### src/rtl/pack_pkg.sv
// Shared types for the pack sequencer: FSM state encoding and the stage select
// that steers the registered byte mux.
package pack_pkg;

  typedef enum logic [2:0] {
    S_IDLE = 3'd0,
    S_HEAD = 3'd1,
    S_DATA = 3'd2,
    S_TAIL = 3'd3,
    S_DONE = 3'd4,
    S_ERR  = 3'd7
  } state_e;

  typedef enum logic [1:0] {
    SEL_NONE = 2'd0,
    SEL_HEAD = 2'd1,
    SEL_BODY = 2'd2,
    SEL_TAIL = 2'd3
  } sel_e;

  function automatic sel_e state_to_sel(input state_e s);
    case (s)
      S_HEAD:  return SEL_HEAD;
      S_DATA:  return SEL_BODY;
      S_TAIL:  return SEL_TAIL;
      default: return SEL_NONE;
    endcase
  endfunction

endpackage

### src/rtl/pack_mux.sv
// Registered 3:1 byte mux plus packet byte counter. Only the selected stage's
// bytes are forwarded; pack_data is held at 0 whenever nothing is forwarded.
module pack_mux
  import pack_pkg::*;
#(
  parameter int LEN_W = 16
) (
  input  logic             clk_sys,
  input  logic             rst,
  input  logic             clr,
  input  sel_e             sel,
  input  logic [7:0]       head_data,
  input  logic             head_vld,
  input  logic [7:0]       body_data,
  input  logic             body_vld,
  input  logic [7:0]       tail_data,
  input  logic             tail_vld,
  output logic [7:0]       pack_data,
  output logic             pack_vld,
  output logic [LEN_W-1:0] byte_cnt_nxt
);

  logic [7:0]       pack_data_q, pack_data_d;
  logic             pack_vld_q, pack_vld_d;
  logic [LEN_W-1:0] byte_cnt_q, byte_cnt_d;

  always_comb begin
    pack_vld_d  = 1'b0;
    pack_data_d = 8'h00;
    case (sel)
      SEL_HEAD: begin pack_vld_d = head_vld; pack_data_d = head_vld ? head_data : 8'h00; end
      SEL_BODY: begin pack_vld_d = body_vld; pack_data_d = body_vld ? body_data : 8'h00; end
      SEL_TAIL: begin pack_vld_d = tail_vld; pack_data_d = tail_vld ? tail_data : 8'h00; end
      default:  ;
    endcase
    // Counter wraps naturally at 2^LEN_W.
    byte_cnt_d = clr ? '0 : byte_cnt_q + {{(LEN_W-1){1'b0}}, pack_vld_d};
  end

  always_ff @(posedge clk_sys) begin
    if (rst) begin
      pack_data_q <= 8'h00;
      pack_vld_q  <= 1'b0;
      byte_cnt_q  <= '0;
    end else begin
      pack_data_q <= pack_data_d;
      pack_vld_q  <= pack_vld_d;
      byte_cnt_q  <= byte_cnt_d;
    end
  end

  assign pack_data    = pack_data_q;
  assign pack_vld     = pack_vld_q;
  assign byte_cnt_nxt = byte_cnt_d;

endmodule

### src/rtl/pack_ctrl.sv
// Packet sequencer: runs head, data, tail stages per fire_pack and merges their
// bytes. Optional stage watchdog enabled by defining PACK_CTRL_TIMEOUT_EN.
module pack_ctrl
  import pack_pkg::*;
#(
  parameter int LEN_W  = 16,
  parameter int CNT_W  = 16,
  parameter int TO_CYC = 1024
) (
  input  logic             clk_sys,
  input  logic             rst,
  input  logic             fire_pack,
  output logic             done_pack,
  output logic             busy,
  output logic             fire_head,
  input  logic             done_head,
  input  logic [7:0]       head_data,
  input  logic             head_vld,
  output logic             fire_data,
  input  logic             done_data,
  input  logic [7:0]       body_data,
  input  logic             body_vld,
  output logic             fire_tail,
  input  logic             done_tail,
  input  logic [7:0]       tail_data,
  input  logic             tail_vld,
  output logic [7:0]       pack_data,
  output logic             pack_vld,
  output logic [LEN_W-1:0] pack_len,
  output logic [CNT_W-1:0] pkt_cnt,
  output logic             err_pack
);

  // Handshake: fire_x is a one-cycle pulse in the first cycle of a stage; the
  // stage answers with a one-cycle done_x, accepted from the fire cycle onward.
  // done_x/vld from a stage that is not currently active are ignored.
  state_e           state_q, state_d;
  logic             fire_head_q, fire_head_d;
  logic             fire_data_q, fire_data_d;
  logic             fire_tail_q, fire_tail_d;
  logic             done_pack_q, done_pack_d;
  logic             err_pack_q, err_pack_d;
  logic [LEN_W-1:0] pack_len_q, pack_len_d;
  logic [CNT_W-1:0] pkt_cnt_q, pkt_cnt_d;
  logic             clr;
  logic [LEN_W-1:0] byte_cnt_nxt;

`ifdef PACK_CTRL_TIMEOUT_EN
  localparam int WD_W = $clog2(TO_CYC + 1);
  logic [WD_W-1:0] wdog_q, wdog_d;
  logic            stage_done;
  logic            in_stage;
`endif

  always_comb begin
    state_d     = state_q;
    fire_head_d = 1'b0;
    fire_data_d = 1'b0;
    fire_tail_d = 1'b0;
    done_pack_d = 1'b0;
    err_pack_d  = 1'b0;
    pack_len_d  = pack_len_q;
    pkt_cnt_d   = pkt_cnt_q;
    clr         = 1'b0;
    case (state_q)
      S_IDLE: if (fire_pack) begin
        state_d     = S_HEAD;
        fire_head_d = 1'b1;
        clr         = 1'b1;
      end
      S_HEAD: if (done_head) begin
        state_d     = S_DATA;
        fire_data_d = 1'b1;
      end
      S_DATA: if (done_data) begin
        state_d     = S_TAIL;
        fire_tail_d = 1'b1;
      end
      S_TAIL: if (done_tail) begin
        // Length includes the tail byte being registered on this same edge.
        state_d     = S_DONE;
        done_pack_d = 1'b1;
        pack_len_d  = byte_cnt_nxt;
        pkt_cnt_d   = pkt_cnt_q + {{(CNT_W-1){1'b0}}, 1'b1};
      end
      default: state_d = S_IDLE;
    endcase
`ifdef PACK_CTRL_TIMEOUT_EN
    in_stage   = (state_q == S_HEAD) || (state_q == S_DATA) || (state_q == S_TAIL);
    stage_done = ((state_q == S_HEAD) && done_head) || ((state_q == S_DATA) && done_data) ||
                 ((state_q == S_TAIL) && done_tail);
    // wdog_q counts completed cycles in the stage; a done on the limit cycle wins.
    if (in_stage && !stage_done && (wdog_q == WD_W'(TO_CYC - 1))) begin
      state_d    = S_ERR;
      err_pack_d = 1'b1;
    end
    wdog_d = (in_stage && (state_d == state_q)) ? wdog_q + {{(WD_W-1){1'b0}}, 1'b1} : '0;
`endif
  end

  always_ff @(posedge clk_sys) begin
    if (rst) begin
      state_q     <= S_IDLE;
      fire_head_q <= 1'b0;
      fire_data_q <= 1'b0;
      fire_tail_q <= 1'b0;
      done_pack_q <= 1'b0;
      err_pack_q  <= 1'b0;
      pack_len_q  <= '0;
      pkt_cnt_q   <= '0;
    end else begin
      state_q     <= state_d;
      fire_head_q <= fire_head_d;
      fire_data_q <= fire_data_d;
      fire_tail_q <= fire_tail_d;
      done_pack_q <= done_pack_d;
      err_pack_q  <= err_pack_d;
      pack_len_q  <= pack_len_d;
      pkt_cnt_q   <= pkt_cnt_d;
    end
  end

`ifdef PACK_CTRL_TIMEOUT_EN
  always_ff @(posedge clk_sys) begin
    if (rst) wdog_q <= '0;
    else     wdog_q <= wdog_d;
  end
  assign err_pack = err_pack_q;
`else
  logic unused_to_cyc;
  assign unused_to_cyc = (TO_CYC != 0) | err_pack_q;
  assign err_pack      = 1'b0;
`endif

  pack_mux #(.LEN_W(LEN_W)) u_mux (
    .clk_sys      (clk_sys),
    .rst          (rst),
    .clr          (clr),
    .sel          (state_to_sel(state_q)),
    .head_data    (head_data),
    .head_vld     (head_vld),
    .body_data    (body_data),
    .body_vld     (body_vld),
    .tail_data    (tail_data),
    .tail_vld     (tail_vld),
    .pack_data    (pack_data),
    .pack_vld     (pack_vld),
    .byte_cnt_nxt (byte_cnt_nxt)
  );

  assign busy      = (state_q != S_IDLE);
  assign fire_head = fire_head_q;
  assign fire_data = fire_data_q;
  assign fire_tail = fire_tail_q;
  assign done_pack = done_pack_q;
  assign pack_len  = pack_len_q;
  assign pkt_cnt   = pkt_cnt_q;

endmodule

### config.mk
export PLATFORM = ihp-sg13g2
export DESIGN_NAME = pack_ctrl
export DESIGN_NICKNAME = d
export VERILOG_FILES = /design/src/rtl/pack_pkg.sv /design/src/rtl/pack_mux.sv /design/src/rtl/pack_ctrl.sv
export SDC_FILE = /design/constraint.sdc
export NUM_CORES = 1
export LEC_CHECK = 0
export ABC_AREA = 1
export BUFFER_PORTS_ARGS = -buffer_cell sg13g2_buf_2
export CELL_PAD_IN_SITES_DETAIL_PLACEMENT = 1
export CELL_PAD_IN_SITES_GLOBAL_PLACEMENT = 1
export CORE_MARGIN = 24
export CORE_UTILIZATION = 40
export DETAILED_ROUTE_END_ITERATION = 6
export PLACE_DENSITY = 0.85
export SLEW_MARGIN = 20
export SYNTH_ARGS = -nofsm -noshare
export SYNTH_HDL_FRONTEND = slang
export SYNTH_SLANG_ARGS = --single-unit
### constraint.sdc
create_clock -name clk_sys -period 2.3 [get_ports clk_sys]
set_input_delay 0.23 -clock clk_sys [delete_from_list [all_inputs] [get_ports clk_sys]]
set_output_delay 0.23 -clock clk_sys [all_outputs]
set_load 0.05 [all_outputs]
# Yosys cells after proc, flatten, opt, wreduce, memory -nomap -nowiden
# Index checks and enable logic that the tools add are counted.
# word_totals
ramBits	0
latch_bits	0
n_memories	0
reg_bits	64
rom_bits	0
out_inout_bits	47
# op_classes
shift	0
eq_ne	10
div	0
add_sub_neg	2
muxes	17
bitwise	3
reduce_logical	7
n_lt_le_gt_ge	0
multipliers	0
# ops
operator	n
8-bit 2-to-1 mux	3
8-bit case mux with 3 select lines	1
16-bit by 1-bit adder with 16-bit output	1
16-bit by 1-bit adder with 16-bit output (second input constant)	1
16-bit 2-to-1 mux	1
3-bit 2-to-1 mux	4
3-bit case mux with 4 select lines	1
2-bit != test (second input constant)	4
3-bit by 2-bit == test with 1-bit output (second input constant)	2
2-bit case mux with 3 select lines	1
2-bit OR reduction	3
1-bit 2-to-1 mux	5
2-bit == test (second input constant)	2
4-bit AND reduction	1
3-bit by 1-bit == test with 1-bit output (second input constant)	1
3-bit logical NOT	1
1-bit NOT	3
1-bit case mux with 3 select lines	1
3-bit nonzero test	1
2-bit by 1-bit == test with 1-bit output (second input constant)	1
2-bit AND reduction	1

# Longest topological paths before layout
# Gate-level depths: netlist of the first run.
# depth
word_depth	6
mapped_depth	22
ltp_nobuf	22

# Cells and area by module
# Synthesis of the first run repeated with hierarchy kept, for this count alone.
# unflattened
cells_unflattened	342
hier_area_um2	5412.0
# by_module_without_submodules
mod	seq_area_each_um2	instances	area_per_inst_um2	cells_per_inst
pack_ctrl	1910.6	1	3151.6	195
pack_mux	1224.7	1	2260.4	147

# Worst setup path before layout of the first run
# OpenSTA, ideal clock, no wires.
# synth_timing
path_kind	reg-to-reg
startpoint	register state_q[0]
endpoint	register pkt_cnt_q[15], in the netlist pkt_cnt[15]
arrival_ns	1.759
setup_ns	0.130
t_required_ns	2.170
slack_ns	0.411
stages_incl_launch_ff	23
cell_sequence	dfrbpq_1 inv_1 nor2_2 nand2_1 nor2_2 inv_2 nor2b_2 nand2_2 nor2b_2 nand2_2 nor2b_2 nand2_2 nor2b_2 nand2_1 nor2b_2 nand2_1 nor2b_2 nand2_1 nor2b_2 nand2_1 nor2b_2 nor2_1 nor3_1
# synth_lines
item	line_no	rtl
from (decl)	pack_ctrl.sv:37	state_e state_q, state_d;
from (signal assigned)	pack_ctrl.sv:112	state_q <= state_d;
to (signal assigned)	pack_ctrl.sv:119	pkt_cnt_q <= pkt_cnt_d;
to (decl)	pack_ctrl.sv:44	logic [CNT_W-1:0] pkt_cnt_q, pkt_cnt_d;

# Worst setup path in the final report of the first run
# layout_timing
startpoint	register state_q[0]
endpoint	register state_q[0]
# layout_between
elab_chain_cells	3
word_cells_on_any_way	10
classes_between	eq/ne: 7; mux: 1; reduce/logical: 2
# layout_lines
item	line_no	rtl
3-bit by 2-bit == test with 1-bit output, or another cell as far along	pack_ctrl.sv:65	case (state_q)
2-bit != test (no line)	-	
4-bit AND reduction (no line)	-	
# Several ways; a longest one is shown, not always the timed one.
# A chain may end at the register's enable or synchronous reset.

==> results of run 1 <==
layer usage:
layer	track usage, %	up-vias
Metal1	-	1367
Metal3	7.56	61
Metal4	0.258	2
Metal2	17.1	1131
Metal5	0	-
cell usage after synthesis:
library cell,number
sg13g2_nor2b_1,2
sg13g2_tielo,1
sg13g2_nor3_1,18
sg13g2_nand4_1,2
sg13g2_nand2b_2,1
sg13g2_a22oi_1,6
sg13g2_nand2_2,4
sg13g2_and2_1,1
sg13g2_a221oi_1,3
sg13g2_buf_1,8
sg13g2_dlygate4sd2_1,1
sg13g2_a21oi_1,24
sg13g2_inv_2,1
sg13g2_nand2_1,19
sg13g2_dlygate4sd1_1,1
sg13g2_dfrbpq_1,64
sg13g2_nor2b_2,8
sg13g2_buf_2,1
sg13g2_nand3_1,25
sg13g2_o21ai_1,20
sg13g2_nor2_2,3
sg13g2_nor3_2,3
sg13g2_tiehi,1
sg13g2_nand2b_1,13
sg13g2_inv_1,32
sg13g2_nor2_1,44
sg13g2_buf_4,3
cell usage in the layout, fill, tap and decap left out, drive strengths merged:
| master | count |
|---|---|
| nor3 | 21 |
| a22oi | 6 |
| buf | 131 |
| nand2b | 14 |
| nor2b | 10 |
| tiehi | 64 |
| nand2 | 23 |
| a221oi | 3 |
| a21oi | 24 |
| and2 | 1 |
| nand3 | 25 |
| tielo | 1 |
| dfrbpq | 64 |
| o21ai | 20 |
| inv | 33 |
| nor2 | 47 |
| nand4 | 2 |
area by class of cell:
cell class              count  area (sq um)  share of cell area (%)
clock buffers              17           392                    5.66
tie cells                  65           472                    6.82
multi-input cells         196          1770                    25.6
inverters                  33           181                    2.62
repair buffers            114           969                    14.0
flip-flops and latches     64          3140                    45.3
cells by family after synthesis:
family                 count (synthesis)  synth area share [%]
AO/OA/AOI/OAI                         53                  9.70
buffers and inverters                 47                  6.14
flip-flops                            64                  59.9
other                                  2                 0.277
AND/OR/NAND/NOR                      143                  24.0
state kept, by name (all words and copies together), names as in the netlist:
signal	cells
fire_head	1
fire_tail	1
u_mux.pack_vld	1
u_mux.byte_cnt_q	16
u_mux.pack_data	8
pack_len	16
done_pack	1
pkt_cnt	16
state_q	3
fire_data	1
worst max-delay path, delay by kind of cell (launching register included):
family | cells | cell delay, ps
flops | 1 | 210
simple gates | 2 | 220
buf+inv | 20 | 1460
compound gates | 4 | 310
per-stage QoR:
stage / setup TNS (ps) / cells / hold WS, ps / util, % / setup WS (ps)
finish: -43.4 / 489 / 84.6 / 55.3 / -28.9
global placement: 0 / 452 / 307 / 50.9 / 250
global route: -661 / 489 / 66.2 / 55.3 / -232
floorplan: 0 / 372 / 313 / - / 411
detailed placement: 0 / 452 / 316 / 50.9 / 156
CTS: 0 / 469 / 51.2 / 54.0 / 135
power breakdown:
part           switching, uW  internal [uW]
Clock                    305            523
Combinational            360            166
Sequential              32.9           1620
Total                    698           2310
how the worst max path moves through the flow:
stage	startpoint	cells past startpoint	to	slack, ps
final	state_q[0]	26	state_q[0]	-30
after global routing	state_q[0]	26	state_q[0]	-230
after CTS	state_q[0]	22	pkt_cnt[15]	140
after detailed placement	state_q[0]	22	pkt_cnt[15]	160
after global placement	state_q[0]	22	pkt_cnt[15]	250
after floorplan	state_q[0]	22	pkt_cnt[15]	410
what timing repair did:
action,CTS,global route
setup buffers,0,20
hold buffers,0,0
setup endpoints to repair,0,2
gates resized for setup,0,2
hold endpoints to repair,0,0
==> results.md, run 1 <==
- The flow ran to the end, but the final reports show violations.
- The final reports fail on fanout limit, setup timing.
- The antenna cell count is 0.
- The via count of the first global-routing pass came to 2595.
- Summing every instance area after synthesis gives 5230 sq um.
- Once placement finished, the instance area stood at 6380 sq um.
- After filler insertion, the fill cell instance count of the layout stands at 878.
- Wire segments on Metal4 add up to 503 microns in the final route.
- At the pin with the least slew margin, the transition time is 414 ps.
- The delay of the slowest critical-path stage is 210 ps.
- The number of search-and-repair iterations in the first detailed-routing pass is 4.
- The placeable core area is 12500 sq um.
- The minimum period implied by the final worst setup slack is 2330 ps.
- The overall power after layout is 3010 uW.
- In the final routing, the length of wire on Metal2 measures 7360 microns.
- In the synthesized netlist, the number of instances is 309.
- STA classifies the critical path startpoint as a flip-flop.
- The final critical path takes up 101% of the cycle.
- For hold timing, the worst endpoint is fire_tail.
- The final number of hold-violating endpoints was 0.
- The detail route stage leaves a number of antenna-violating nets equal to 0.
- The class of the worst hold path is in2reg.
- Across every metal layer, demand over resource in global routing totals 5.95%.
- The average vias per placed instance is 5.24.
- No sink is reached through more buffers than the 2 on the longest clock path.
- The count of nets after finishing is 524.
- The start point of the worst hold path is done_data.
- For this run the aggregate overflow at the end of global routing stands at 0.
- The routed layout has 2561 vias.
- The sequential share of the synthesized area is 59.9%.
- The distinct cell type count after synthesis is 27.
- The CTS root buffer is sg13g2_buf_4.
- At the worst endpoint, the arrival time is 2540 ps.
- The top cell type by area accounts for 59.9% of the synthesized area.
- The first global-routing pass estimated 17200 microns of wire.
- The count of inserted tapcells is 0.
- The number of H-tree branching levels is 4.
- STA classifies the critical path endpoint as a flip-flop.
- The final weighted congestion of routability-driven global placement is 0.509.
- The critical path is of the reg2reg type.
- VDD sags by at most 4.10 mV.
- Setup violations remaining at the end of the flow were counted as 2.
- Detailed placement finished with a half-perimeter wire length of 9270 microns.
- The number of buffers created by CTS is 17.
- The number of cells on the worst reg-to-reg path is 26.
- 80 I/O pins were placed.
- Port buffering added 78 buffers.
- Entering global routing, the biggest net connects 17 pins.
- On the critical path, the stage with the largest delay is an instance of sg13g2_dfrbpq_1.
- Measured along the y axis, the die boundary spans 162 microns.
- The total count of max-transition violations in the final report is 0.
- After clock tree synthesis, the clock-pin slew on the worst setup and hold paths is 30 ps.
- In the routed design, unresolved DRC markers number 0.
- In this run the top signal layer used is Metal5.
- The floorplan has 29 rows.
- A synthesized cell averages 16.9 sq um.
- The hold path depth is 3.
- Along the worst path, the maximum fanout reaches 5.
- The clock skew after layout is 6.31 ps.
- The headroom to the max-slew limit is 83.5%.
- The source-to-sink clock delay at the later pin of the worst-skew pair is 330 ps.
- The synthesis-to-finish area growth is 32.2%.
- Once layout is done, the placed cells without fillers occupy 6920 sq um.
- The worst register-to-register path ends at state_q[0].
- Once the floorplan was initialized, standard cells occupied 41.8% of the core.
- By area the synthesized netlist is led by sg13g2_dfrbpq_1 60%, sg13g2_nor2_1 6.1%, sg13g2_nand3_1 4.3%.
- After detailed routing, the total wire length is 12100 microns.
- The number of max-fanout violations in the final report came to 1.
- In this run the critical register-to-register path is launched from state_q[0].
- Dividing total power by cell area gives a power density of 434 nW/um^2.
- The first routing iteration left 145 violations.
- The data required time at the worst endpoint is 2510 ps.
- The flop-to-flop setup slack is -30 ps.
- The floorplan step set the die width to 162 microns.
- The total length of routed Metal3 wires is 4190 microns.
- The post-route netlist has 23.9% of its cells at a drive strength greater than 1.
- The floorplan die area is 26400 sq um.
- The most used cell along the critical path is sg13g2_buf_1.
- The count of max-cap constraint violations is 0.
- In this run the static leakage power is 0.330 uW.
- For this design, the sink count on the clock tree is 64.
- After layout, the worst setup slack is -28.9 ps.
- The peak clock frequency supported by timing is 429 MHz.
- The TritonCTS clock tree is built.
- Of all cell types, the one taking the most synthesized area is sg13g2_dfrbpq_1.
- After detailed routing, the average wire length per cell comes to 24.7 microns.
- The number of antenna violations at the first check in global routing was 0.
- The synthesized design contains 64 register bits.
- The yosys synthesis warning count is 1.
No activity file was read; power rests on OpenSTA's default activity.
==> run 2, diff against run 1 <==
--- a/config.mk
+++ b/config.mk
@@ -10,7 +10,7 @@
 export CELL_PAD_IN_SITES_DETAIL_PLACEMENT = 1
 export CELL_PAD_IN_SITES_GLOBAL_PLACEMENT = 1
 export CORE_MARGIN = 24
-export CORE_UTILIZATION = 40
+export CORE_UTILIZATION = 38
 export DETAILED_ROUTE_END_ITERATION = 6
 export PLACE_DENSITY = 0.85
 export SLEW_MARGIN = 20
==> constraint.sdc (replaced) <==
create_clock -name clk_sys -period 1.9 [get_ports clk_sys]
set_input_delay 0.57 -clock clk_sys [delete_from_list [all_inputs] [get_ports clk_sys]]
set_output_delay 0.57 -clock clk_sys [all_outputs]
set_load 0.05 [all_outputs]
==> run 2 against run 1 <==
Sequential share of layout area decreased by 1.9 points; largest power group unchanged; the run still ends with fanout limit, setup timing unresolved; die area is 3.7% higher; setup slack improved by 20 ps; non-clock buffer count up 36; clock-buffer cell count is the same; clock skew rose by 0.86 ps.
==> results.md, run 2 (synthesis results as in run 1) <==
- The synthesis-to-finish area growth is 38.1%.
- The detailed-route via count is 2713.
- In this run the static leakage power is 0.353 uW.
- The number of buffers created by CTS is 17.
- The overall routed net length is 13200 microns.
- The slowest stage of the critical path belongs to the cell sg13g2_dfrbpq_2.
- The flow ran to the end, but the final reports show violations.
- The CTS root buffer is sg13g2_buf_4.
- Global routing finished with a remaining overflow of 0.
- On the final layout, the worst hold slack is 321 ps.
- The class of the worst hold path is reg2reg.
- The number of max-fanout violations in the final report is 1.
- Setup violations remaining at the end of the flow were counted as 1.
- Between clock sinks in the finished design, the worst skew comes to 7.17 ps.
- The die covers 27300 sq um.
- The number of H-tree branching levels is 4.
- The final reports fail on fanout limit, setup timing.
- At the placement stage, the worst setup path has a slack of -177 ps.
- The detailed placement HPWL is 9400 microns.
- Across all setup checks in the final design, the least slack found is -8.61 ps.
- The count of buffer and inverter cells on the critical path is 2.
- The number of antenna violations at the first check in global routing is 0.
- The highest ir drop seen on vdd is 4.28 mV.
- At the pin with the least slew margin, the transition time is 380 ps.
- After detailed routing, the number of vias per cell comes to 5.17.
- Entering global routing, the biggest net connects 17 pins.
- The via count of the first global-routing pass is 2708.
- The first global-routing pass estimated 17500 microns of wire.
- Clock-pin slew was measured on the worst setup and hold paths at 30 ps.
- The congestion estimate from routability-driven global placement came to 0.510.
- The most common library cell in the layout ignoring fill and taps is sg13g2_buf_2.
- The overall routing resource usage is 5.85%.
- The fraction of the cycle the final worst path needs is 100%.
- Across the placement rows, the number of tap cells is 0.
- The most used cell along the critical path is sg13g2_nand3_1.
- The count of nets left with antenna violations once routing finished came out at 0.
- The count of clock tree sinks is 64.
- The signal on the critical path passes through buf_1 -> nor2_2 -> nand3_1 -> nand3_1 -> nand4_1 -> nor3_2 -> nand4_1 -> nor3_2 -> nand3_1 -> nor3_2 -> buf_1 -> nand3_1 -> nand3_1 -> a21oi_1.
- The count of max-cap constraint violations is 0.
- The antenna cell count is 0.
- STA puts the critical path data required time at 2110 ps.
- Power spread over the standard cell area amounts to 511 nW/um^2.
- The count of nets after finishing is 560.
- From bottom edge to top edge, the die measures 165 microns.
- The share of layout cells above drive strength 1 is 25.1%.
- After floorplanning, the core was sized to cover 13300 sq um.
- The TritonCTS clock tree is built.
- STA puts the critical path data arrival time at 2120 ps.
- The later pin in the worst-skew pair is clocked with a latency of 340 ps.
- The top cell types in the final layout, fill and taps aside, are 80 x sg13g2_buf_2, 70 x sg13g2_buf_1, 64 x sg13g2_tiehi, 63 x sg13g2_dfrbpq_1, 42 x sg13g2_nor2_1.
- The worst setup path is launched from a flip-flop.
- After detailed routing, the number of remaining DRC violations is 0.
- The worst setup path is of the reg2reg kind.
- Once the floorplan was initialized, standard cells occupied 39.4% of the core.
- The largest driver fanout on the critical path is 3.
- The maximum count of clock buffers along a single path is 2.
- The die boundary width is 165 microns.
- The number of search-and-repair iterations in the first detailed-routing pass is 4.
- After the first detailed-routing iteration, the DRC count stood at 155.
- Setup repair after global routing could not meet its margin everywhere.
- The kind of cell with the highest combined delay on the critical path is simple AND/OR/NAND/NOR gates.
- After detailed routing, the average wire length per cell comes to 25.0 microns.
- The floorplan has 30 rows.
- For this design the top-level I/O count stands at 80.
- The final number of hold-violating endpoints was 0.
- The minimum period implied by the final worst setup slack is 1910 ps.
- For this run, the slowest stage of the critical path takes 190 ps.
- The type of destination of the critical path is a flip-flop.
- Static timing analysis puts the maximum clock frequency at 524 MHz.
- For this design, the CTS-stage hold fixing added 0 buffers.
- The headroom to the max-slew limit is 84.8%.
- In this run the tool buffered the top-level ports with 78 buffer cells.
- The total count of max-transition violations in the final report is 0.
## run 2: power breakdown
part | switching, uW | internal, uW
Combinational | 449 | 224
Sequential | 42.6 | 1960
Clock | 382 | 634
Total | 874 | 2820
## run 2: worst reg2reg max path, stage delays in order, from the launching register on
cell	delay [ps]
sg13g2_dfrbpq_2	190
sg13g2_buf_1	80
sg13g2_nor2_2	80
sg13g2_nand3_1	150
sg13g2_nand3_1	120
sg13g2_nand4_1	160
sg13g2_nor3_2	120
sg13g2_nand4_1	150
sg13g2_nor3_2	120
sg13g2_nand3_1	150
sg13g2_nor3_2	160
sg13g2_buf_1	110
sg13g2_nand3_1	60
sg13g2_nand3_1	70
sg13g2_a21oi_1	70
## run 2: path summary, 6_finish.rpt
check	startpoint	end	slack, ps	depth (start not counted)
min	pkt_cnt[14]	pkt_cnt[14]	320	2
min reg2reg	pkt_cnt[14]	pkt_cnt[14]	320	2
max	state_q[0]	pack_len[15]	-9	14
max reg2reg	state_q[0]	pack_len[15]	-9	14
## run 2: stage by stage
step                cells  util, %  cell area (sq um)  setup TNS, ps  total power [uW]
floorplan             372        -               5720          -1250              2390
global placement      480     49.8               6610          -1010              2540
detailed placement    480     49.8               6610          -2030              2560
CTS                   497     52.7               7000              0              3570
global route          525     54.4               7230          -2380              3840
finish                525     54.4               7230          -8.61              3690
## run 2: layer usage
layer	track usage [%]	vias to the layer above	share of wire, %	routed length (microns)
Metal3	7.71	60	34	4420
Metal2	16.6	1213	62	8210
Metal4	0.0841	0	3.9	514
Metal5	0	-	0	0
Metal1	-	1440	-	-
## run 2: timing repair
action	in CTS	in global routing
setup buffers	0	28
setup endpoints to repair	0	16
hold endpoints to repair	0	0
gates resized for setup	0	10
## run 2: layout make-up
cell class                      instances  area (sq um)
Sequential cell                        64          3140
Timing Repair Buffer                  150          1230
Clock buffer                           17           392
Tie cell                               65           472
Multi-Input combinational cell        196          1790
Fill cell                             956          6050
Inverter                               33           203
==> run 3, diff against run 2 <==
--- a/config.mk
+++ b/config.mk
@@ -9,10 +9,11 @@
 export BUFFER_PORTS_ARGS = -buffer_cell sg13g2_buf_2
 export CELL_PAD_IN_SITES_DETAIL_PLACEMENT = 1
 export CELL_PAD_IN_SITES_GLOBAL_PLACEMENT = 1
-export CORE_MARGIN = 24
-export CORE_UTILIZATION = 38
+export CORE_MARGIN = 22
+export CORE_UTILIZATION = 39
+export CTS_BUF_LIST = sg13g2_buf_8
 export DETAILED_ROUTE_END_ITERATION = 6
-export PLACE_DENSITY = 0.85
+export PLACE_DENSITY = 0.87
 export SLEW_MARGIN = 20
 export SYNTH_ARGS = -nofsm -noshare
 export SYNTH_HDL_FRONTEND = slang
==> run 3 against run 2 <==
The run ends with fanout limit unresolved; register-to-register slack better by 90 ps; sequential power is essentially flat; utilization shrank 0.25 points; combinational power decreased by 15%; global-route usage is 0.40 points higher; fmax up 2.7%; routed wire length shrank 9.1%; clock-buffer cell count unchanged; final cell count fell by 4.2%; largest power group unchanged; highest routed layer unchanged.
==> results.md, run 3 (synthesis results as in run 1) <==
- The die covers 25600 sq um.
- The reg-to-reg critical path endpoint is pack_len[15].
- The data arrival time of the critical path is 1960 ps.
- During placement, the flow inserted port buffers numbering 78.
- The most critical setup path has its endpoint at pack_len[15].
- The post-route Metal2 wirelength is 7560 microns.
- The overall routing resource usage is 6.25%.
- The power density normalized to cell area is 504 nW/um^2.
- Entering global routing, the biggest net connects 17 pins.
- After layout, the design draws a total of 3590 uW.
- For this design, the CTS-stage hold fixing added 0 buffers.
- The share of layout cells above drive strength 1 is 25.0%.
- The internal cell power is 2780 uW.
- The number of nets with antenna violations after routing is 0.
- The number of cells on the worst reg-to-reg path is 14.
- Summed over all layers, the global routing overflow is 0.
- In the layout the commonest cells are 75 x sg13g2_buf_2, 64 x sg13g2_tiehi, 63 x sg13g2_dfrbpq_1, 50 x sg13g2_buf_1, 43 x sg13g2_nor2_1.
- Detailed placement finished with a half-perimeter wire length of 9490 microns.
- Combinational logic is responsible for 16.0% of the overall power.
- The final number of hold-violating endpoints is 0.
- The switching portion of total power is 22.4%.
- The number of antenna diodes in the final layout is 0.
- The headroom to the max-slew limit is 86.2%.
- The overall routed net length is 12000 microns.
- In this run the power spent charging and discharging nets is 804 uW.
- On the final layout, the worst hold slack is 322 ps.
- The class of the worst hold path is reg2reg.
- Across the routed clock network, the largest skew measured is 8.44 ps.
- After detailed routing, the number of remaining DRC violations is 0.
- In this design, the critical path's most frequently occurring cell is sg13g2_nand3_1.
- For this floorplan the total number of well-tap instances is 0.
- Setup repair after global routing could not meet its margin everywhere.
- The critical path runs through a total of 13 cells.
- The detailed-route via count is 2591.
- The highest ir drop seen on vdd is 17.1 mV.
- The kind of cell with the highest combined delay on the critical path is simple AND/OR/NAND/NOR gates.
- The average vias per placed instance is 5.15.
- The worst register-to-register path begins at state_q[0].
- The count of nets after finishing is 538.
- The post-route core utilization is 54.2%.
- In the final timing run, aggregate negative setup slack is 0 ps.
- Clock-pin slew was measured on the worst setup and hold paths at 30 ps.
- For the worst-skew pair, the clock arrives at the later sink with an insertion delay of 220 ps.
- In this run the static leakage power is 0.354 uW.
- CTS built an H-tree with a depth of 4.
- The wire length of the first global-routing pass is 17800 microns.
- The count of buffer and inverter cells on the critical path is 1.
- Once the floorplan was initialized, standard cells occupied 39.9% of the core.
- The setup slack at placement is -208 ps.
- Relative to the synthesized area, the layout overhead comes to 35.8%.
- 80 I/O pins were placed.
- The element type at the critical path start is an input port.
- In this run the vertical extent of the chip is 160 microns.
- The per-cell routed wire length is 23.8 microns.
- For the worst setup path, the data required time is 2000 ps.
- The via count of the first global-routing pass came to 2598.
- The die boundary width is 160 microns.
- The initialized floorplan defines 30 standard-cell rows.
- The most common library cell in the layout ignoring fill and taps is sg13g2_buf_2.
- The number of antenna violations at the first check in global routing is 0.
- In this run the deepest clock path goes through 2 buffers.
- The final weighted congestion of routability-driven global placement is 0.517.
- The slack of the critical path is 41.2 ps.
- Clock tree synthesis inserted a total of 17 buffers.
- The cell with the largest stage delay on the worst path is sg13g2_nand4_1.
- Setup violations remaining at the end of the flow were counted as 0.
- Setup slack on the worst reg-to-reg path comes out at 80 ps.
- TritonCTS built the clock tree.
- Across the run, the number of max-cap violations was 0.
- In the detailed route, the total length drawn on Metal3 is 4000 microns.
- The actual slew at the worst max-slew pin is 345 ps.
- STA classifies the critical path endpoint as a flip-flop.
- In this run, the number of DRC markers left after iteration 0 of detailed routing was 93.
- The clock period could shrink to 1860 ps.
- The final reports fail on fanout limit.
- The routed design uses 394 microns of Metal4 wire.
- The share of total power in sequential cells is 55.9%.
- The clock network burns 28.1% of the power.
- After floorplanning, the core was sized to cover 13100 sq um.
- In this run the worst setup path begins at head_vld.
- The signal on the critical path passes through buf_2 -> nand3_1 -> nand3_1 -> nand4_1 -> nor3_2 -> nand4_1 -> nor3_2 -> nand3_1 -> nor3_2 -> nand2_2 -> nand2_2 -> nand3_1 -> a21oi_1.
- The startpoint-to-endpoint class of the critical path is in2reg.
- The fraction of the cycle the final worst path needs is 97.8%.
- The count of clock tree sinks is 64.
- The run finished, with violations left.
- The worst hold path was traced through 2 stages.
- CTS placed an instance of sg13g2_buf_8 at the clock tree root.
- The number of max-fanout violations in the final report is 1.
- The largest driver fanout on the critical path is 3.
- The delay of the slowest critical-path stage is 160 ps.
- The pre-antenna-repair detailed-routing pass consisted of 5 iterations.
- The peak clock frequency supported by timing is 538 MHz.
- The total count of max-transition violations in the final report is 0.
run 3: cell types whose count changed in the layout (fill, tap and decap cells not counted), sizes merged:
cell / before / now
buf: 167 / 145
run 3: layer usage:
metal | track usage (%) | vias up | part of all wire [%]
Metal1 | - | 1392 | -
Metal2 | 18.8 | 1132 | 63
Metal3 | 7.62 | 67 | 33
Metal4 | 0 | 0 | 3.3
Metal5 | 0 | - | 0
run 3: per-stage QoR:
step | area, sq um | instances
after floorplan | 5720 | 372
after global placement | 6590 | 477
after detailed placement | 6590 | 477
after CTS | 6990 | 494
after global routing | 7110 | 503
final | 7110 | 503
run 3: layout make-up:
class | count | area [sq um]
clock buffers | 17 | 401
fillers | 940 | 6010
inverters | 33 | 200
multi-input cells | 196 | 1790
flip-flops and latches | 64 | 3140
tie cells | 65 | 472
repair buffers | 128 | 1110
run 3: repair_timing:
item,4_1_cts,5_1_grt
gates resized for setup,0,8
setup buffers,0,9
setup endpoints to repair,0,14
hold endpoints to repair,0,0
run 3: worst reg2reg max path, stage delays in order, from the launching register on:
cell	delay [ps]
sg13g2_dfrbpq_2	200
sg13g2_inv_2	40
sg13g2_nor2_2	110
sg13g2_nand3_1	120
sg13g2_nand3_1	90
sg13g2_nand4_1	150
sg13g2_nor3_2	110
sg13g2_nand4_1	160
sg13g2_nor3_2	120
sg13g2_nand3_1	140
sg13g2_nor3_2	140
sg13g2_nand2_2	90
sg13g2_nand2_2	40
sg13g2_nand3_1	110
sg13g2_a21oi_1	90
run 3: power by group through the flow:
stage                     Sequential [uW]  Combinational [uW]  Clock (uW)
after floorplan                      2120                 268           0
after global placement               2010                 529           0
after detailed placement             2020                 543           0
after CTS                            2000                 550        1030
after global routing                 2010                 623        1080
final                                2000                 574        1010
run 3: how the worst min path moves through the flow:
stage	from	to	slack, ps
6_report	pkt_cnt[4]	pkt_cnt[4]	320
4_1_cts	pkt_cnt[8]	pkt_cnt[8]	330
3_5_place_dp	pkt_cnt[4]	pkt_cnt[4]	320
3_3_place_gp	pkt_cnt[10]	pkt_cnt[10]	310
5_1_grt	state_q[0]	state_q[0]	340
2_1_floorplan	state_q[0]	state_q[0]	310
